### config.mk
export PLATFORM = asap7
export DESIGN_NAME = alu_issue_ctrl
export DESIGN_NICKNAME = d
export VERILOG_FILES = /design/src/rtl/cpu_pkg.sv /design/src/rtl/reg_file.sv /design/src/rtl/alu_issue_ctrl.sv
export SDC_FILE = /design/constraint.sdc
export NUM_CORES = 1
export LEC_CHECK = 0
export BUFFER_PORTS_ARGS = -buffer_cell BUFx2_ASAP7_75t_R
export CAP_MARGIN = 0
export CORE_MARGIN = 1
export CORE_UTILIZATION = 40
export CORNER = BC
export DETAILED_ROUTE_END_ITERATION = 12
export PLACE_DENSITY_LB_ADDON = 0.08
export SYNTH_ARGS = -nofsm -noshare
export SYNTH_HDL_FRONTEND = slang
export SYNTH_SLANG_ARGS = --single-unit
### constraint.sdc
# times in ps, capacitances in fF
create_clock -name CLK -period 270 [get_ports CLK]
set_clock_uncertainty 20 [all_clocks]
set_input_delay 54 -clock CLK [delete_from_list [all_inputs] [get_ports CLK]]
set_output_delay 54 -clock CLK [all_outputs]
set_load 5 [all_outputs]
### src/rtl/cpu_pkg.sv
// Shared definitions for the ALU issue/control slice: opcodes, controller
// states, instruction field positions and the datapath width.
package cpu_pkg;

  localparam int unsigned DATA_W = 8;

  // Instruction fields: [8:6] opcode, [5:3] rd, [2:0] rs/imm3
  localparam int unsigned OPC_MSB = 8;
  localparam int unsigned OPC_LSB = 6;
  localparam int unsigned RD_MSB  = 5;
  localparam int unsigned RD_LSB  = 3;
  localparam int unsigned RS_MSB  = 2;
  localparam int unsigned RS_LSB  = 0;

  typedef enum logic [2:0] {
    OP_AND  = 3'b000,
    OP_XOR  = 3'b001,
    OP_SHL  = 3'b010,
    OP_SHR  = 3'b011,
    OP_ADD  = 3'b100,
    OP_LDI  = 3'b101,
    OP_MOV  = 3'b110,
    OP_HALT = 3'b111
  } op_e;

  typedef enum logic [1:0] {
    S_IDLE,
    S_EXEC,
    S_WB,
    S_HALT
  } state_e;

  // Opcodes the external ALU actually computes
  function automatic logic is_alu_op(input op_e op);
    return (op == OP_AND) || (op == OP_XOR) || (op == OP_SHL) ||
           (op == OP_SHR) || (op == OP_ADD);
  endfunction

endpackage

### src/rtl/reg_file.sv
// Register file: synchronous reset to zero, one synchronous write port,
// two combinational operand read ports and one combinational debug port.
module reg_file #(
  parameter int unsigned DATA_W   = 8,
  parameter int unsigned NUM_REGS = 8
) (
  input  logic                        clk,
  input  logic                        rst,
  input  logic                        we,
  input  logic [$clog2(NUM_REGS)-1:0] waddr,
  input  logic [DATA_W-1:0]           wdata,
  input  logic [$clog2(NUM_REGS)-1:0] raddr1,
  output logic [DATA_W-1:0]           rdata1,
  input  logic [$clog2(NUM_REGS)-1:0] raddr2,
  output logic [DATA_W-1:0]           rdata2,
  input  logic [$clog2(NUM_REGS)-1:0] dbg_addr,
  output logic [DATA_W-1:0]           dbg_data
);

  logic [DATA_W-1:0] regs [NUM_REGS];

  // Storage: reset clears every entry, otherwise a single write per cycle
  always_ff @(posedge clk) begin
    if (rst) begin
      for (int unsigned i = 0; i < NUM_REGS; i++) begin
        regs[i] <= '0;
      end
    end else if (we) begin
      regs[waddr] <= wdata;
    end
  end

  assign rdata1   = regs[raddr1];
  assign rdata2   = regs[raddr2];
  assign dbg_data = regs[dbg_addr];

endmodule

### src/rtl/alu_issue_ctrl.sv
// Issue/control unit for the 8-bit ALU: accepts one instruction at a time,
// drives the ALU operands for one cycle, writes the result back and keeps
// sticky carry/zero flags from the last ADD.
module alu_issue_ctrl #(
  parameter int unsigned DATA_W   = 8,
  parameter int unsigned NUM_REGS = 8,
  parameter int unsigned INSTR_W  = 9
) (
  input  logic                        CLK,
  input  logic                        RESET,
  input  logic [INSTR_W-1:0]          INSTR,
  input  logic                        INSTR_VALID,
  output logic                        INSTR_READY,
  output logic [2:0]                  ALU_OP,
  output logic [DATA_W-1:0]           ALU_R1,
  output logic [DATA_W-1:0]           ALU_R2,
  input  logic [DATA_W-1:0]           ALU_OUT,
  input  logic [1:0]                  ALU_OVERFLOW,
  input  logic                        ALU_ZF,
  output logic                        DONE,
  output logic                        HALTED,
  output logic                        CARRY_FLAG,
  output logic                        ZERO_FLAG,
  input  logic [$clog2(NUM_REGS)-1:0] DBG_ADDR,
  output logic [DATA_W-1:0]           DBG_DATA
);

  import cpu_pkg::*;

  state_e              state;
  logic [INSTR_W-1:0]  ir;
  logic [DATA_W-1:0]   res;
  op_e                 opcode;
  logic [2:0]          rd_addr;
  logic [2:0]          rs_addr;
  logic [DATA_W-1:0]   rs_data;
  logic [DATA_W-1:0]   rd_data;
  logic                unused_signed_ovf;

  assign opcode  = op_e'(ir[OPC_MSB:OPC_LSB]);
  assign rd_addr = ir[RD_MSB:RD_LSB];
  assign rs_addr = ir[RS_MSB:RS_LSB];

  // Only the carry bit of the ALU overflow pair feeds a flag
  assign unused_signed_ovf = ALU_OVERFLOW[1];

  reg_file #(
    .DATA_W   (DATA_W),
    .NUM_REGS (NUM_REGS)
  ) u_reg_file (
    .clk      (CLK),
    .rst      (RESET),
    .we       (state == S_WB),
    .waddr    (rd_addr),
    .wdata    (res),
    .raddr1   (rs_addr),
    .rdata1   (rs_data),
    .raddr2   (rd_addr),
    .rdata2   (rd_data),
    .dbg_addr (DBG_ADDR),
    .dbg_data (DBG_DATA)
  );

  // ALU operand side: live only in EXEC, zero operands otherwise
  always_comb begin
    ALU_OP = 3'b111;
    ALU_R1 = '0;
    ALU_R2 = '0;
    if (state == S_EXEC) begin
      ALU_OP = is_alu_op(opcode) ? opcode : 3'b111;
      ALU_R1 = rs_data;
      ALU_R2 = rd_data;
    end
  end

  // Controller FSM with registered handshake, status and flag outputs
  always_ff @(posedge CLK) begin
    if (RESET) begin
      state       <= S_IDLE;
      ir          <= '0;
      res         <= '0;
      INSTR_READY <= 1'b1;
      DONE        <= 1'b0;
      HALTED      <= 1'b0;
      CARRY_FLAG  <= 1'b0;
      ZERO_FLAG   <= 1'b0;
    end else begin
      DONE <= 1'b0;
      unique case (state)
        S_IDLE: begin
          if (INSTR_VALID && INSTR_READY) begin
            ir          <= INSTR;
            INSTR_READY <= 1'b0;
            state       <= S_EXEC;
          end
        end
        S_EXEC: begin
          case (opcode)
            OP_LDI:  res <= DATA_W'(ir[RS_MSB:RS_LSB]);
            OP_MOV:  res <= rs_data;
            default: res <= ALU_OUT;
          endcase
          if (opcode == OP_ADD) begin
            CARRY_FLAG <= ALU_OVERFLOW[0];
            ZERO_FLAG  <= ALU_ZF;
          end
          // DONE is set here so that it is visible during WB / HALT entry
          DONE <= 1'b1;
          if (opcode == OP_HALT) begin
            HALTED <= 1'b1;
            state  <= S_HALT;
          end else begin
            state  <= S_WB;
          end
        end
        S_WB: begin
          INSTR_READY <= 1'b1;
          state       <= S_IDLE;
        end
        S_HALT: begin
          state <= S_HALT;
        end
      endcase
    end
  end

endmodule
==> metrics.txt, run 1 <==
WHS Path Cells=2; WP data required=~200 ps; Sw Ratio=31.2%; Synth area leaders=DFFHQNx1 (32%), NAND2x1 (10%), OA211x2 (9.1%); final WL=approximately 2.4 mm; diodes inserted=0; Post-DP Area=between 90 and 100 µm²; Synth top area share=a little under a third; DRT M2 WL=around 1.0 mm; Core Area=214 µm²; Die Y=approximately 17 µm; Worst setup SP type=flip-flop; final period utilization=113%; critical path's top delay family=compound AO/OA/AOI/OAI gates; total global routing track utilization=~10%; Synth warnings=1; DRC Markers=0; CP Class=reg -> out; critical path's slowest cell=DFFHQNx1; GRT Residual Overflow=0; Hold WS=around 1.7 ps; Root Driver=BUFx4; synth unique cells=32; Mapped Cells=736; Slew @ Worst Pin=between 150 and 200 ps; Worst Hold Path EP=state[0]$_SDFFE_PP0P_; RR Startpoint=state[1]$_SDFFE_PP0P_; beginning of the worst hold path=RESET; Post-Layout Cell Count=slightly above 900; run status=complete, but fails checks; post-synthesis register bit count=94; crit-path cells=BUFx6f, OA211x2, OR3x1, OA211x2, BUFx6f; minimum clock period after layout=a little over 300 ps; failing checks=setup timing; Int Pwr=a little under 0.9 mW; Max Cap Violations=0; total power=1.27 mW; syn_area_per_cell=~0.12 µm²; area grow syn2layout=15.0%; CP Data Arrival Time=~230 ps; Worst path max stage delay=48 ps; dpl cells=~860; drt first pass iters=4; clock buffer depth=2; Rel. slew slack=52.2%; layout cell share with drive strength beyond 1=between 40% and 50%; CTS sink cnt=94; Power Dens Cells=roughly 13,000 nW/µm²; # rows=between 50 and 60; clock power share=29.6%; num ports=58; Yosys top cell by area=DFFHQNx1; Num CTS Buffers=9; H-tree levels=3; die width=between 15 and 20 µm; Switching Power=~0.4 mW; crit end category=primary output; setup ws final=-36.3 ps; antenna-violating nets left=0; Final #Nets=between 800 and 900; Die ar.=~280 µm²; Vias/cell=a little under 8; Flop pwr share=44.6%; cell area after synthesis=~87 µm²; CTS tree=built; Max Transition Viols Final=0; clock latency on the worst-skew pair=51 ps; final RePlAce weighted congestion=between 0.5 and 0.6; register area share after synthesis=between 30% and 40%; clock-pin slew on the worst setup and hold paths=between 20 and 25 ps; placed wire-length estimate=1.79 mm; worst slack at placement=9.34 ps; Initial Utilization=between 40% and 50%; largest net degree at the start of global routing=53; worst reg-to-reg setup slack=between 40 and 50 ps; crit-path max FO=24; fin area=approximately 100 µm²; final hold violations=0; 1st-iter DRT viols=~170; WP buf/inv=2; Synth Net Count=approximately 760; vias in the first global route=roughly 6.1k; M3 WL=approximately 1.1 mm; Logic pwr share=approximately 26%; Peak supply drop=roughly 3.7 mV; wire length on M4=214 µm; # setup viols final=16; drt wl/cell=around 2.7 µm; min-delay worst type=in -> reg; RSZ-0062 raised after global routing=yes; I/O Buffers=56; Leakage=approximately 70 nW; vias post-DR=just over 7k; first-pass GRT wire length=3.52 mm; r2r worst-path depth=5; fmax=about 3.3 GHz
[sequential cells by signal, indices dropped and copies added (netlist names), named ones only]
signal	count
INSTR_READY	1
DONE	1
res	8
HALTED	1
ZERO_FLAG	1
u_reg_file.regs	64
state	2
ir	9
CARRY_FLAG	1
[metrics by stage]
| step | setup TNS, ps | util [%] |
|---|---|---|
| 4_1_cts | -486 | 45.6 |
| 5_1_grt | -599 | 46.6 |
| 3_3_place_gp | 0 | 42.7 |
| 2_1_floorplan | 0 | - |
| 3_5_place_dp | 0 | 42.7 |
| 6_report | -482 | 46.6 |
[power by group through the flow]
| stage | registers [mW] | clock network (mW) | logic (mW) |
|---|---|---|---|
| after floorplan | 0.572 | 0 | 0.247 |
| after global placement | 0.586 | 0 | 0.278 |
| after detailed placement | 0.586 | 0 | 0.279 |
| after CTS | 0.564 | 0.376 | 0.316 |
| after global routing | 0.566 | 0.390 | 0.338 |
| final | 0.565 | 0.374 | 0.327 |
[repair_timing]
item                                   CTS  global route
resized for setup                       78            44
gates cloned                             6             1
hold buffers                             0             7
setup buffers                            6             8
setup endpoints to repair               19            24
pin swaps                               14             6
endpoints found under the hold margin    0             8
[per-layer routing]
layer / part of all wire, % / vias to the layer above / GRT usage [%]
M7: 0 / - / 0
M6: 0 / 0 / 0
M5: 1.6 / 0 / 1.95
M4: 8.8 / 37 / 2.42
M3: 47 / 469 / 19.8
M2: 43 / 3869 / 26.0
M1: - / 2664 / -
[how the worst max path moves through the flow]
stage | end | slack (ps) | depth (start not counted)
final | ALU_R2[0] | -36 | 5
after global routing | ALU_R2[1] | -43 | 7
after CTS | ALU_R2[5] | -36 | 6
after detailed placement | DBG_DATA[1] | 9 | 6
after global placement | DBG_DATA[1] | 9 | 6
after floorplan | ALU_R2[0] | 37 | 5
[layout make-up]
cell class / count / area, µm²
Fill cell: 1133 / 114
Clock buffer: 12 / 1.71
Tap cell: 108 / 3.15
Clock inverter: 4 / 0.598
Multi-Input combinational cell: 496 / 51.5
Timing Repair Buffer: 105 / 11.2
Sequential cell: 94 / 27.8
Inverter: 86 / 3.85
[logic make-up after synthesis]
| logic type | after synthesis | share of synthesized area [%] |
|---|---|---|
| and+or+nand+nor | 231 | 23.8 |
| DFF | 94 | 31.6 |
| AOI/OAI and AO/OA | 264 | 34.1 |
| xor gates and xnor gates | 1 | 0.185 |
| buffers and inverters | 146 | 10.3 |
[cell usage after synthesis]
cell / instances
NAND2x1: 99
DFFHQNx1: 94
INVx1: 84
OA211x2: 68
OA21x2: 57
AO21x1: 49
BUFx2: 43
NOR2x1: 40
OR3x1: 36
AND3x1: 28
OAI21x1: 24
AOI21x1: 17
OA22x2: 16
AND2x2: 14
AO21x2: 8
AO32x1: 8
OA222x2: 8
BUFx3: 7
BUFx6f: 7
AO22x1: 5
NAND2x2: 4
AO222x2: 3
BUFx4f: 3
OR2x2: 3
OR5x1: 3
AND5x1: 2
AND4x1: 1
AO221x1: 1
INVx2: 1
INVx5: 1
OR4x1: 1
XNOR2x2: 1
[cells in the final DEF (no fill, tap or decap), types with 6 or more instances in the layout]
cell type  instances
DFFHQNx1          70
NAND2x1           88
OAI21x1           24
OA21x2            57
OA211x2           68
AND2x2             6
BUFx6f            29
BUFx3             27
OR3x1             36
AND2x4             8
AO21x2             8
OA222x2            8
AND3x1            28
NOR2x1            40
AO21x1            49
BUFx4              9
DFFHQNx2          24
AOI21x1           17
BUFx2             41
NAND2x2           15
AO32x1             8
INVx1             83
OA22x2            16
Note: power is estimated with default switching activity, not from simulation.
==> run 2, diff against run 1 <==
--- a/config.mk
+++ b/config.mk
@@ -12,6 +12,9 @@
 export CORNER = BC
 export DETAILED_ROUTE_END_ITERATION = 12
 export PLACE_DENSITY_LB_ADDON = 0.08
+export SETUP_SLACK_MARGIN = 20.0
 export SYNTH_ARGS = -nofsm -noshare
 export SYNTH_HDL_FRONTEND = slang
+export SYNTH_HIERARCHICAL = 1
+export SYNTH_MINIMUM_KEEP_SIZE = 0
 export SYNTH_SLANG_ARGS = --single-unit
==> run 2 against run 1 <==
The run still ends with setup timing unresolved. Total power is 1.1% lower. Synthesized cell count is 9.8% lower. Worst setup slack worse by 14 ps. Sequential share of layout area is 1.6 points lower. Via count is 6.3% lower. Combinational power is 2% higher. Area after synthesis is 4.4% lower. Critical path depth is 4 higher. Final cell count is 3.5% lower. Global-route usage is 0.24 points lower. Worst hold slack better by 0.89 ps.
==> metrics.txt, run 2 <==
run status=complete, but fails checks; failing checks=setup timing; Slew @ Worst Pin=120 ps (-33.2 ps); RR Startpoint=ir[3]$_SDFFE_PP0P_; GRT Residual Overflow=0 (unchanged); Synth Net Count=690 (-9.4%); layout cell share with drive strength beyond 1=48.9% (+6.1 points); CP Class=reg -> out; Die ar.=269 µm² (-3.9%); antenna-violating nets left=0 (unchanged); diodes inserted=0 (unchanged); most frequent cells in the layout=OA211x2 (110), NAND2x1 (107), DFFHQNx1 (68), BUFx3 (65), INVx1 (60); vias in the first global route=6,126 (+1.2%); syn_area_per_cell=0.125 µm² (+5.9%); setup ws final=-50.1 ps (-13.8 ps); fin area=99.0 µm² (-0.83%); minimum clock period after layout=320 ps (+13.8 ps); DRC Markers=0 (unchanged); final hold violations=0 (unchanged); Logic pwr share=26.7% (+0.8 points); 1st-iter DRT viols=161 (-6.9%); Flop pwr share=41.6% (-3.0 points); synth unique cells=32 (unchanged); Switching Power=0.369 mW (-6.4%); Num CTS Buffers=9 (unchanged); die width=16.4 µm (-2.0%); CP Data Arrival Time=246 ps (+14 ps); Max Transition Viols Final=0 (unchanged); Vias/cell=7.55 (-2.9%); CTS sink cnt=88 (-6.4%); fmax=3.12 GHz (-4.3%); Die Y=16.4 µm (-2.0%); min-delay worst type=in -> reg; Leakage=75.7 nW (+5.8%); Largest Register=u_reg_file/regs; # rows=53 (-1.9%); Rel. slew slack=62.5% (+10 points); M4 Resource Use GR=2.29% (-0.13 points); max reg flops=64 (unchanged); crit end category=primary output; Power Dens Cells=12,700 nW/µm² (-0.27%); wire length on M4=188 µm (-12%); worst reg-to-reg setup slack=24 ps (-22 ps); cell area after synthesis=82.9 µm² (-4.4%); I/O Buffers=56 (unchanged); Max Cap Violations=0 (unchanged); clock latency on the worst-skew pair=50 ps (about the same); Post-synth ARST share=0% (unchanged); final period utilization=119% (+5.1 points); Most Used Layer, Global Route=M2; post-synthesis register bit count=88 (-6.4%); Sw Ratio=29.5% (-1.7 points); Hold WS=2.63 ps (+0.888 ps); crit-path max FO=8 (-67%); largest registers=u_reg_file/regs (64), ir (9), res (8); clock power share=31.8% (+2.2 points); Int Pwr=0.883 mW (+1.3%); drt wl/cell=2.55 µm (-5.6%); M3 WL=1.09 mm (-3.8%); RSZ-0062 raised after global routing=yes; M2 Use GR=23.3% (-2.7 points); r2r worst-path depth=8 (+3); H-tree levels=3 (unchanged); num ports=58 (unchanged); Yosys top cell by area=DFFHQNx1; first-pass GRT wire length=3.31 mm (-6.2%); register area share after synthesis=30.9% (-0.65 points); WP data required=196 ps (about the same); vias post-DR=6,593 (-6.3%); Critical Path Sink=ALU_R1[4]; total global routing track utilization=10.1% (-0.24 points); Mapped Cells=664 (-9.8%); DRT M2 WL=901 µm (-14%); CP startpoint=ir[0]$_SDFFE_PP0P_; Worst setup SP type=flip-flop; placed wire-length estimate=1.55 mm (-14%); Initial Utilization=40.3% (-0.17 points); Post-DP Area=89.1 µm² (-2.4%); final WL=2.22 mm (-8.9%); Root Driver=BUFx4; drt first pass iters=4 (unchanged); area grow syn2layout=19.4%; Synth area leaders=DFFHQNx1 (31%), OA211x2 (15%), NAND2x1 (12%); R2R Path End=u_reg_file/regs[3][6]$_SDFFCE_PN0P_; Core Area=206 µm² (-4.0%); final RePlAce weighted congestion=0.563 (-3.0%); Peak supply drop=4.59 mV (+23%); CTS tree=built; clock-pin slew on the worst setup and hold paths=20 ps (-5 ps); top post-synthesis cells by count=NAND2x1 (111), OA211x2 (110), DFFHQNx1 (88); Synth top area share=30.9% (-0.65 points); largest net degree at the start of global routing=20 (-62%); clock buffer depth=2 (unchanged); Final #Nets=788 (-3.7%); most common cell after layout, fill and taps aside=OA211x2; Synth warnings=33 (+32); most frequent cell after synthesis=NAND2x1; Main synth FF type=DFFHQNx1; # setup viols final=16 (unchanged); GRT M3 Usage=20.9% (+1.0 points)
==> run 2: changes by cell type after synthesis, sizes merged, moves of 16 or more <==
cell / delta
OR3: -27
AOI21: -16
OR4: +23
AO21: -18
NOR3: +32
OA211: +42
NOR2: -26
OA21: -24
OA22: -16
==> run 2: metrics by stage <==
| stage | power (mW) | cells | worst slack [ps] | TNS [ps] | util, % |
|---|---|---|---|---|---|
| CTS | 1.25 | 857 | -52.1 | -705 | 47.2 |
| floorplan | 0.767 | 664 | 20.3 | 0 | - |
| finish | 1.25 | 873 | -50.1 | -696 | 48.2 |
| detailed placement | 0.819 | 815 | -8.15 | -33.1 | 43.4 |
| global route | 1.29 | 873 | -59.2 | -832 | 48.2 |
| global placement | 0.817 | 815 | -8.13 | -33.5 | 43.4 |
==> run 2: worst min path at each step <==
stage	from	slack (ps)	to	cells past startpoint
4_1_cts	ALU_OVERFLOW[0]	0.7	CARRY_FLAG$_SDFFE_PP0P_	2
3_3_place_gp	u_reg_file/regs[6][0]$_SDFFCE_PN0P_	26	u_reg_file/regs[6][0]$_SDFFCE_PN0P_	2
3_5_place_dp	u_reg_file/regs[6][7]$_SDFFCE_PN0P_	26	u_reg_file/regs[6][7]$_SDFFCE_PN0P_	2
5_1_grt	INSTR[7]	-0.04	ir[7]$_SDFFE_PP0P_	2
6_report	INSTR[7]	3	ir[7]$_SDFFE_PP0P_	2
2_1_floorplan	HALTED$_SDFFE_PP0P_	25	HALTED$_SDFFE_PP0P_	2
==> run 2: layer usage <==
| layer | part of all wire (%) | vias to the layer above |
|---|---|---|
| M1 | - | 2552 |
| M2 | 41 | 3655 |
| M3 | 49 | 349 |
| M4 | 8.5 | 37 |
| M5 | 1.8 | 0 |
| M6 | 0 | 0 |
| M7 | 0 | - |
==> run 2: repair_timing <==
item | 4_1_cts | 5_1_grt
endpoints found under the hold margin | 1 | 3
setup endpoints to repair | 26 | 71
pin swaps | 40 | 17
hold buffers | 1 | 3
gates resized for setup | 101 | 17
setup buffers | 19 | 13
gates cloned | 6 | 0
==> run 2: critical path: stages (launching register included) <==
cell and delay (ps):
DFFHQNx1 46, INVx3 18, BUFx6f 20, NAND2x1 7, OA211x2 26, OR4x1 27
INVx1 10, OR3x1 17, INVx2 6, BUFx6f 14
==> run 2: power groups by stage <==
stage	logic (mW)	clock network, mW	registers, mW
final	0.334	0.398	0.520
after floorplan	0.231	0	0.536
after global routing	0.346	0.418	0.521
after detailed placement	0.279	0	0.540
after global placement	0.277	0	0.540
after CTS	0.329	0.403	0.521
==> run 2: final cells by class <==
| type | count | area, µm² |
|---|---|---|
| Clock buffer | 14 | 2.22 |
| Clock inverter | 2 | 0.146 |
| Fill cell | 1111 | 107 |
| Inverter | 76 | 3.66 |
| Multi-Input combinational cell | 448 | 49.4 |
| Sequential cell | 88 | 26.0 |
| Tap cell | 106 | 3.09 |
| Timing Repair Buffer | 139 | 14.5 |
==> run 2: cells by family (layout without fill, tap and decap cells) <==
family                    after synthesis  in the layout  synth area share [%]
buffers and inverters                 128            231                  10.4
AOI/OAI and AO/OA                     226            226                  30.4
xor gates and xnor gates                1              1                 0.211
DFF                                    88             88                  30.9
and+or+nand+nor                       221            221                  28.0
==> run 3, diff against run 2 <==
--- a/config.mk
+++ b/config.mk
@@ -6,13 +6,11 @@
 export NUM_CORES = 1
 export LEC_CHECK = 0
 export BUFFER_PORTS_ARGS = -buffer_cell BUFx2_ASAP7_75t_R
-export CAP_MARGIN = 0
 export CORE_MARGIN = 1
 export CORE_UTILIZATION = 40
 export CORNER = BC
 export DETAILED_ROUTE_END_ITERATION = 12
 export PLACE_DENSITY_LB_ADDON = 0.08
-export SETUP_SLACK_MARGIN = 20.0
 export SYNTH_ARGS = -nofsm -noshare
 export SYNTH_HDL_FRONTEND = slang
 export SYNTH_HIERARCHICAL = 1
==> run 3 against run 2 <==
The run still ends with setup timing unresolved. Clock-buffer cell count is 1 lower. Clock power down 21%. Total power decreased by 8.2%. Critical path type unchanged. Largest power group unchanged. Sequential power is essentially flat. Register-to-register slack got worse by 14 ps. Flip-flop and latch count unchanged. Worst hold slack improved by 0.85 ps. Die area is the same. Cell area is 4.1% lower. Utilization decreased by 2.0 points. Global-route usage is 0.077 points lower.
==> metrics.txt, run 3 (same netlist as run 2, synthesis figures left out) <==
run status=complete, but fails checks; failing checks=setup timing; first-pass GRT wire length=3.26 mm (-1.3%); num ports=58 (unchanged); Power Dens Cells=12,100 nW/µm² (-4.3%); Core Area=206 µm² (unchanged); die width=16.4 µm (unchanged); crit-path max FO=8 (unchanged); fin area=94.9 µm² (-4.1%); RSZ-0062 raised after global routing=yes; CTS tree=built; Max Transition Viols Final=0 (unchanged); final period utilization=118% (-0.53 points); final WL=2.21 mm (-0.54%); antenna-violating nets left=0 (unchanged); H-tree levels=3 (unchanged); clock-pin slew on the worst setup and hold paths=19 ps (about the same); most frequent cells in the layout=OA211x2 (110), NAND2x1 (107), DFFHQNx1 (84), INVx1 (64), BUFx3 (54); # rows=53 (unchanged); Die Y=16.4 µm (unchanged); Root Driver=BUFx4; 1st-iter DRT viols=146 (-9.3%); total global routing track utilization=10.0% (-0.077 points); crit end category=primary output; I/O Buffers=56 (unchanged); Multi-input gate area=49.4 µm² (unchanged); largest registers=u_reg_file/regs (64), ir (9), res (8); GRT Residual Overflow=0 (unchanged); DRC Markers=0 (unchanged); Slew @ Worst Pin=175 ps (+54.9 ps); wire length on M4=176 µm (-6.4%); drt first pass iters=6 (+2); DRT M2 WL=882 µm (-2.1%); min-delay worst type=in -> reg; setup ws final=-48.6 ps (+1.42 ps); Initial Utilization=40.3% (unchanged); total power=1.15 mW (-8.2%); Leakage=70.1 nW (-7.3%); vias in the first global route=5,927 (-3.2%); Rel. slew slack=45.4% (-17 points); Final #Nets=770 (-2.3%); area grow syn2layout=14.4%; CP Data Arrival Time=245 ps (about the same); M2 Use GR=22.2% (-1.1 points); Post-DP Area=89.0 µm² (-0.16%); clock latency on the worst-skew pair=49 ps (about the same); drt wl/cell=2.59 µm (+1.7%); # fillers=1,050 (-5.5%); CTS sink cnt=88 (unchanged); Largest Register=u_reg_file/regs; M3 WL=1.09 mm (-0.64%); most common cell after layout, fill and taps aside=OA211x2; Vias/cell=7.68 (+1.7%); layout cell share with drive strength beyond 1=44.9% (-4.0 points); Num CTS Buffers=9 (unchanged); total area of sequential cells=25.7 µm² (-0.90%); vias post-DR=6,562 (-0.47%); placed wire-length estimate=1.51 mm (-2.7%); Most Used Layer, Global Route=M2; M4 Resource Use GR=2.78% (+0.49 points); Die ar.=269 µm² (unchanged); WP data required=196 ps (about the same); max reg flops=64 (unchanged); largest net degree at the start of global routing=63 (+220%); final hold violations=0 (unchanged); Peak supply drop=3.58 mV (-22%); # setup viols final=16 (unchanged); Max Cap Violations=0 (unchanged); CP Class=reg -> out; Worst setup SP type=flip-flop; minimum clock period after layout=319 ps (-1.42 ps); fmax=3.14 GHz (+0.45%); clock buffer depth=2 (unchanged); GRT M3 Usage=20.7% (-0.16 points); final RePlAce weighted congestion=0.573 (+1.8%); worst slack at placement=-5.57 ps (+2.58 ps); Hold WS=3.48 ps (+0.850 ps); diodes inserted=0 (unchanged)
==> run 3: area by class of cell <==
class	instances	share of cell area (%)
tap	106	3.26
sequential	88	27.1
timing repair buffer	120	11.9
clock buffer	13	1.66
multi-input combinational	448	52.1
timing repair inverter	1	0.0922
clock inverter	2	0.154
inverter	76	3.78
==> run 3: critical path, stage by stage, from the launching register on <==
cell	delay [ps]
DFFHQNx1	45
INVx3	19
BUFx6f	19
NAND2x1	6
OA211x2	25
OR4x1	26
INVx1	10
OR3x1	15
INVx1	7
BUFx3	17
==> run 3: repair_timing <==
action | in CTS | in global routing
cloned | 9 | 1
endpoints found under the hold margin | 1 | 4
setup buffers | 8 | 2
pin swaps | 41 | 26
gates resized for setup | 65 | 9
hold buffers | 1 | 4
endpoints found under the setup margin | 21 | 22
==> run 3: final timing paths <==
check	startpoint	to	cells after the start	slack [ps]
worst min-delay path	INSTR[1]	ir[1]$_SDFFE_PP0P_	2	3
worst max register to register	ir[0]$_SDFFE_PP0P_	res[7]$_SDFFE_PP0P_	12	11
worst min register to register	u_reg_file/regs[4][6]$_SDFFCE_PN0P_	u_reg_file/regs[4][6]$_SDFFCE_PN0P_	2	26
worst max-delay path	ir[0]$_SDFFE_PP0P_	ALU_R1[4]	9	-49
==> run 3: stage by stage <==
stage          setup TNS, ps  instances  utilization [%]
2_1_floorplan              0        664                -
3_3_place_gp           -12.9        814             43.3
3_5_place_dp           -23.7        814             43.3
4_1_cts                 -693        847             45.7
5_1_grt                 -826        854             46.2
6_report                -688        854             46.2
==> run 3: layer usage <==
layer | up-vias | share of wire (%)
M3 | 397 | 49
M5 | 0 | 2.9
M4 | 64 | 8.0
M6 | 0 | 0
M2 | 3586 | 40
M7 | - | 0
M1 | 2515 | -
==> run 3: power breakdown <==
part,internal [mW],switching [mW]
sequential,0.508,0.0137
combinational,0.138,0.174
clock,0.147,0.169
total,0.793,0.356
